<file path="src/rtl/seq_divider_4bit.sv">
// seq_divider_4bit: multi-cycle unsigned restoring divider.
// One quotient bit per clock, results held until the next completion.
module seq_divider_4bit #(
    parameter int WIDTH = 4
) (
    input  logic             clk,
    input  logic             rst_n,
    input  logic             start,
    input  logic [WIDTH-1:0] dividend,
    input  logic [WIDTH-1:0] divisor,
    output logic [WIDTH-1:0] quotient,
    output logic [WIDTH-1:0] remainder,
    output logic             busy,
    output logic             done,
    output logic             div_by_zero
);

    localparam int CW = $clog2(WIDTH);
    localparam logic [CW-1:0] LAST = CW'(WIDTH - 1);

    typedef enum logic {
        IDLE = 1'b0,
        RUN  = 1'b1
    } state_e;

    state_e           state_q, state_d;
    logic [CW-1:0]    cnt_q, cnt_d;
    logic [WIDTH-1:0] qw_q, qw_d;
    logic [WIDTH-1:0] dw_q, dw_d;
    logic [WIDTH:0]   rw_q, rw_d;
    logic [WIDTH-1:0] quot_q, quot_d;
    logic [WIDTH-1:0] rem_q, rem_d;
    logic             busy_q, busy_d;
    logic             done_q, done_d;
    logic             dbz_q, dbz_d;

    logic [WIDTH:0]   r_shift;
    logic [WIDTH:0]   diff;
    logic [WIDTH:0]   r_next;
    logic [WIDTH-1:0] q_next;
    logic             borrow;

    // One restoring step: shift in the next dividend bit, trial-subtract.
    always_comb begin
        r_shift = {rw_q[WIDTH-1:0], qw_q[WIDTH-1]};
        diff    = r_shift - {1'b0, dw_q};
        borrow  = diff[WIDTH];
        r_next  = borrow ? r_shift : diff;
        q_next  = {qw_q[WIDTH-2:0], ~borrow};
    end

    // Next-state and output logic; done defaults low so it pulses once.
    always_comb begin
        state_d = state_q;
        cnt_d   = cnt_q;
        qw_d    = qw_q;
        dw_d    = dw_q;
        rw_d    = rw_q;
        quot_d  = quot_q;
        rem_d   = rem_q;
        busy_d  = busy_q;
        done_d  = 1'b0;
        dbz_d   = dbz_q;
        case (state_q)
            IDLE: begin
                if (start) begin
                    qw_d    = dividend;
                    dw_d    = divisor;
                    rw_d    = '0;
                    cnt_d   = '0;
                    busy_d  = 1'b1;
                    state_d = RUN;
                end
            end
            RUN: begin
                rw_d  = r_next;
                qw_d  = q_next;
                cnt_d = cnt_q + 1'b1;
                if (cnt_q == LAST) begin
                    quot_d  = q_next;
                    rem_d   = r_next[WIDTH-1:0];
                    dbz_d   = (dw_q == '0);
                    done_d  = 1'b1;
                    busy_d  = 1'b0;
                    cnt_d   = '0;
                    state_d = IDLE;
                end
            end
            default: state_d = IDLE;
        endcase
    end

    // State and datapath registers with asynchronous clear.
    always_ff @(posedge clk or negedge rst_n) begin
        if (!rst_n) begin
            state_q <= IDLE;
            cnt_q   <= '0;
            qw_q    <= '0;
            dw_q    <= '0;
            rw_q    <= '0;
            quot_q  <= '0;
            rem_q   <= '0;
            busy_q  <= 1'b0;
            done_q  <= 1'b0;
            dbz_q   <= 1'b0;
        end else begin
            state_q <= state_d;
            cnt_q   <= cnt_d;
            qw_q    <= qw_d;
            dw_q    <= dw_d;
            rw_q    <= rw_d;
            quot_q  <= quot_d;
            rem_q   <= rem_d;
            busy_q  <= busy_d;
            done_q  <= done_d;
            dbz_q   <= dbz_d;
        end
    end

    assign quotient    = quot_q;
    assign remainder   = rem_q;
    assign busy        = busy_q;
    assign done        = done_q;
    assign div_by_zero = dbz_q;

endmodule

</file>
<file path="config.mk">
export PLATFORM = asap7
export DESIGN_NAME = seq_divider_4bit
export DESIGN_NICKNAME = d
export VERILOG_FILES = /design/src/rtl/seq_divider_4bit.sv
export SDC_FILE = /design/constraint.sdc
export NUM_CORES = 1
export LEC_CHECK = 0
export BUFFER_PORTS_ARGS = -buffer_cell BUFx4_ASAP7_75t_R
export CORE_UTILIZATION = 38
export CORNER = TC
export CTS_CLUSTER_DIAMETER = 40
export CTS_CLUSTER_SIZE = 16
export DETAILED_ROUTE_END_ITERATION = 8
export PLACE_DENSITY_LB_ADDON = 0.2
export SLEW_MARGIN = 10
export SYNTH_ARGS = -nofsm -noshare
export SYNTH_HDL_FRONTEND = slang
export SYNTH_SLANG_ARGS = --single-unit
</file>
<file path="constraint.sdc">
# times in ps, capacitances in fF
create_clock -name clk -period 380 [get_ports clk]
set_input_delay 76 -clock clk [delete_from_list [all_inputs] [get_ports clk]]
set_output_delay 76 -clock clk [all_outputs]
set_load 0.5 [all_outputs]
</file>
### Word-level counts from Yosys, hierarchy flattened

Cells that the tools add are included.

* bitwise logic cells: 2
* add/subtract/negate cells: 2
* reduce and logical (&&, ||, !) cells: 4
* equal/unequal tests: 3
* multiplexer cells: 16

Operators by type and width (count)
* case mux 4 bit (2 select lines): 2
* 2-to-1 mux 4 bit: 3
* 2-to-1 mux 1 bit: 6
* AND reduction 2 bit: 3
* subtractor 5 x 4 -> 5 bit: 1
* zero test 4 bit: 1
* 2-to-1 mux 2 bit: 2
* case mux 1 bit (2 select lines): 2
* case mux 2 bit (2 select lines): 1
* adder 2 x 1 -> 2 bit, second input constant: 1
* equality test 2 bit, second input constant: 1
* inequality test 2 x 1 -> 1 bit, second input constant: 1
* inequality test 2 bit, second input constant: 1
* NOT 1 bit: 2

* input bits: 11
* bits in registers: 26
* logic and storage cells: 37
* output and inout bits: 11

### Logic depth before layout (Yosys ltp)

* depth in word-level cells: 3
* depth in mapped cells: 8

### Least setup slack after synthesis

No wires, ideal clock.

* path kind: reg-to-reg
* start point: register dw_q[0]
* end point: register rw_q[3]
* cell stages (with the launch flop): 9
* setup slack: 50.7 ps
* required time: 371.4 ps
* clock period less this slack: 329.3 ps
* arrival time: 320.7 ps
* cell sequence: DFFASRHQNx1 INVx1 AND2x2 FAx1 FAx1 XOR2x2 XNOR2x2 OA211x2 AO221x2

* cells in the longest elaborated chain, start to end: 3

RTL lines
* start: declaration: line 29 `logic [WIDTH-1:0] dw_q, dw_d;`
* start signal: assignment: line 110 `dw_q <= dw_d;`
* subtractor 5 x 4 -> 5 bit: line 46 `diff = r_shift - {1'b0, dw_q};`
* 2-to-1 mux 4 bit: line 48 `r_next = borrow ? r_shift : diff;`
* case mux 4 bit (2 select lines): line 64 `case (state_q)`
* end signal: assignment: line 111 `rw_q <= rw_d;`
* end: declaration: line 30 `logic [WIDTH:0] rw_q, rw_d;`

Every way passes these cells.
A chain may end at the register's enable or synchronous reset.

### Worst setup path after layout

Same ends and word-level chain as after synthesis.

==> impl_results.md <==
* Nets at 207
* Crit Path Category: reg2reg
* CP Max Fanout at 5
* Later-pin clock latency in the skew report at 51 ps
* Final Wtd Congestion at 0.499
* Post-CTS sizing at 0
* Setup bufs post-CTS at 0
* Vias at 1458
* DRC at 0
* Layout area overhead at 22.2%
* Initial drt markers at 12
* Fillers at 300
* P_leak at 16.5 nW
* CP top delay family: XOR/XNOR gates
* Initial Util at 39.1%
* Ys async rst share at 100%
* Final hold violation count at 0
* Hold_ws at 26.4 ps
* Site Rows at 27
* Count of cell types in the netlist at 32
* Skew final at 4.92 ps
* Clock tree buffer depth at 2
* Number of diodes at 0
* # IOs at 22
* Arrival @ worst endpoint at 400 ps
* Final setup viols at 0
* Startpoint types: flip-flop
* Die area at 89.2 µm²
* Worst vdd ir at 3650 µV
* Min cycle time layout at 349 ps
* Syn Area/Cell at 0.142 µm²
* CP max stage cell: DFFASRHQNx1
* Rel. slew slack at 58.7%
* Synth Register Bits at 26
* CTS sink count at 26
* TritonCTS clock tree: built
* # Max-Cap Violations at 0
* Max stage delay on crit path at 77 ps
* Ys flop type: DFFASRHQNx1
* Grt ovf at 0
* Core area at 53.9 µm²
* Post-CTS Hold Buffers at 0
* WL final at 384 µm
* DIE WIDTH at 9.45 µm
* Input/output buffers at 21
* Hold crit path type: in2async
* Mapped Area at 21.1 µm²
* Synth warn at 1
* Tot GR Track Use at 5.57%
* Number of CTS-inserted buffers at 3
* Critical Path RT at 430 ps
* Status: completed
* PwrDens at 19600 nW/µm²
* Seq/Total Area, Yosys at 46.8%
* Setup TNS at 0 ps
* Syn Inst Count at 148
* Worst-margin pin slew at 132 ps
* Fin crit share at 91.9%
* Vias in the first global route at 1416
* Die height at 9.45 µm
* Root Buffer: BUFx2
* Worst-path cell chain: INVx1, AND2x2, FAx1, FAx1, XOR2x2, XNOR2x2, OA211x2, AO221x2
* Dpl hpwl at 290 µm
* Worst path most repeated cell: FAx1
* Max Slew Vio Count at 0
* DR vias/cell at 5.90
* First-pass GRT wire length at 633 µm
* Share of cells above drive strength 1 at 32.1%
* Largest net degree at the start of global routing at 27
* Fmax at 2.86 GHz
* Critical path buffers and inverters at 1
* Antenna Nets Post-Route at 0
* WL per Instance at 1.55 µm
* Number of detailed-routing iterations run before antenna repair at 2
* Worst setup EP type: flip-flop
* RSZ-0062 raised after global routing: no
* Register clock-pin slew on the reported worst setup and hold paths at 46 ps
* Max H-tree Level at 1
-- synth_stat cells (2+ instances only) --
cell,instances,area (µm²)
AND4x1,2,0.204
OAI21x1,2,0.233
INVx2,2,0.117
AND2x2,8,0.700
DFFASRHQNx1,26,9.86
AO221x2,2,0.321
OR4x2,2,0.233
BUFx2,5,0.365
AOI21x1,6,0.700
OR2x2,2,0.175
AO32x1,2,0.233
NOR2x1,3,0.262
AO21x1,11,0.962
OR3x1,7,0.612
OA21x2,6,0.612
AND3x1,10,0.875
FAx1,2,0.408
NAND2x1,8,0.700
OA211x2,8,0.933
INVx1,22,0.962
-- area by class of cell --
| cell class | count | area [µm²] | share of cell area [%] |
|---|---|---|---|
| multi-input cells | 90 | 9.49 | 36.9 |
| tie cells | 26 | 1.14 | 4.42 |
| clock buffers | 3 | 0.219 | 0.849 |
| repair buffers | 22 | 2.23 | 8.66 |
| inverters | 25 | 1.17 | 4.53 |
| clock inverters | 1 | 0.0729 | 0.283 |
| well taps | 54 | 1.57 | 6.12 |
| flip-flops and latches | 26 | 9.86 | 38.3 |
-- placed cells by master (no fill, tap or decap), types with 7 or more instances in the layout --
cell         count
OA211x2          8
AO21x1          11
BUFx4           21
AND3x1          10
INVx1           22
NAND2x1          8
DFFASRHQNx1     26
AND2x2           8
TIEHIx1         26
OR3x1            7
-- stage by stage --
stage                     util [%]  power [mW]  setup slack, ps  area [µm²]  instances
after floorplan                  -       0.426             50.7        22.2        173
after global placement        47.2       0.470             42.9        25.5        243
after detailed placement      47.2       0.474             36.3        25.5        243
after CTS                     47.7       0.507             29.1        25.7        247
after global routing          47.7       0.525             23.1        25.7        247
final                         47.7       0.504             30.8        25.7        247
-- final timing paths --
check	start	endpoint	slack (ps)	depth (start not counted)
max in group asynchronous	rst_n	rw_q[1]$_DFFE_PN0P_	331	1
min in group clk	divisor[0]	dw_q[0]$_DFFE_PN0P_	56	3
min reg2reg	busy$_DFFE_PN0P_	busy$_DFFE_PN0P_	57	1
min	rst_n	quotient[1]$_DFFE_PN0P_	26	1
max reg2reg	dw_q[0]$_DFFE_PN0P_	rw_q[3]$_DFFE_PN0P_	31	8
max	dw_q[0]$_DFFE_PN0P_	rw_q[3]$_DFFE_PN0P_	31	8
-- state kept, by name, indices dropped and copies added, names as in the netlist --
register,flops
div_by_zero,1
remainder,4
dw_q,4
state_q,1
busy,1
quotient,4
rw_q,4
cnt_q,2
qw_q,4
done,1
-- kinds of logic (layout without fill, tap and decap cells) --
family / count (synthesis) / count (layout) / share of synthesized area [%]
AO/OA/AOI/OAI: 41 / 41 / 22.1
XOR/XNOR: 2 / 2 / 1.52
adder cells (fa/ha/maj): 3 / 3 / 2.56
buffers and inverters: 31 / 51 / 7.96
flip-flops: 26 / 26 / 46.8
other: 1 / 26 / 0.208
AND/OR/NAND/NOR: 44 / 44 / 18.9
-- per-layer routing --
| layer | track usage (%) | routed length [µm] | vias up |
|---|---|---|---|
| M7 | 0 | 0 | - |
| M6 | 0 | 0 | 0 |
| M5 | 1.84 | 13 | 0 |
| M4 | 1.76 | 25 | 14 |
| M3 | 11.2 | 191 | 65 |
| M2 | 12.3 | 155 | 817 |
| M1 | - | - | 562 |
-- power breakdown --
group          internal [mW]  switching (mW)
clock network        0.00939          0.0251
registers              0.141          0.0353
logic                  0.154           0.139
total                  0.305           0.199
Power figures use the tool's default switching activity.
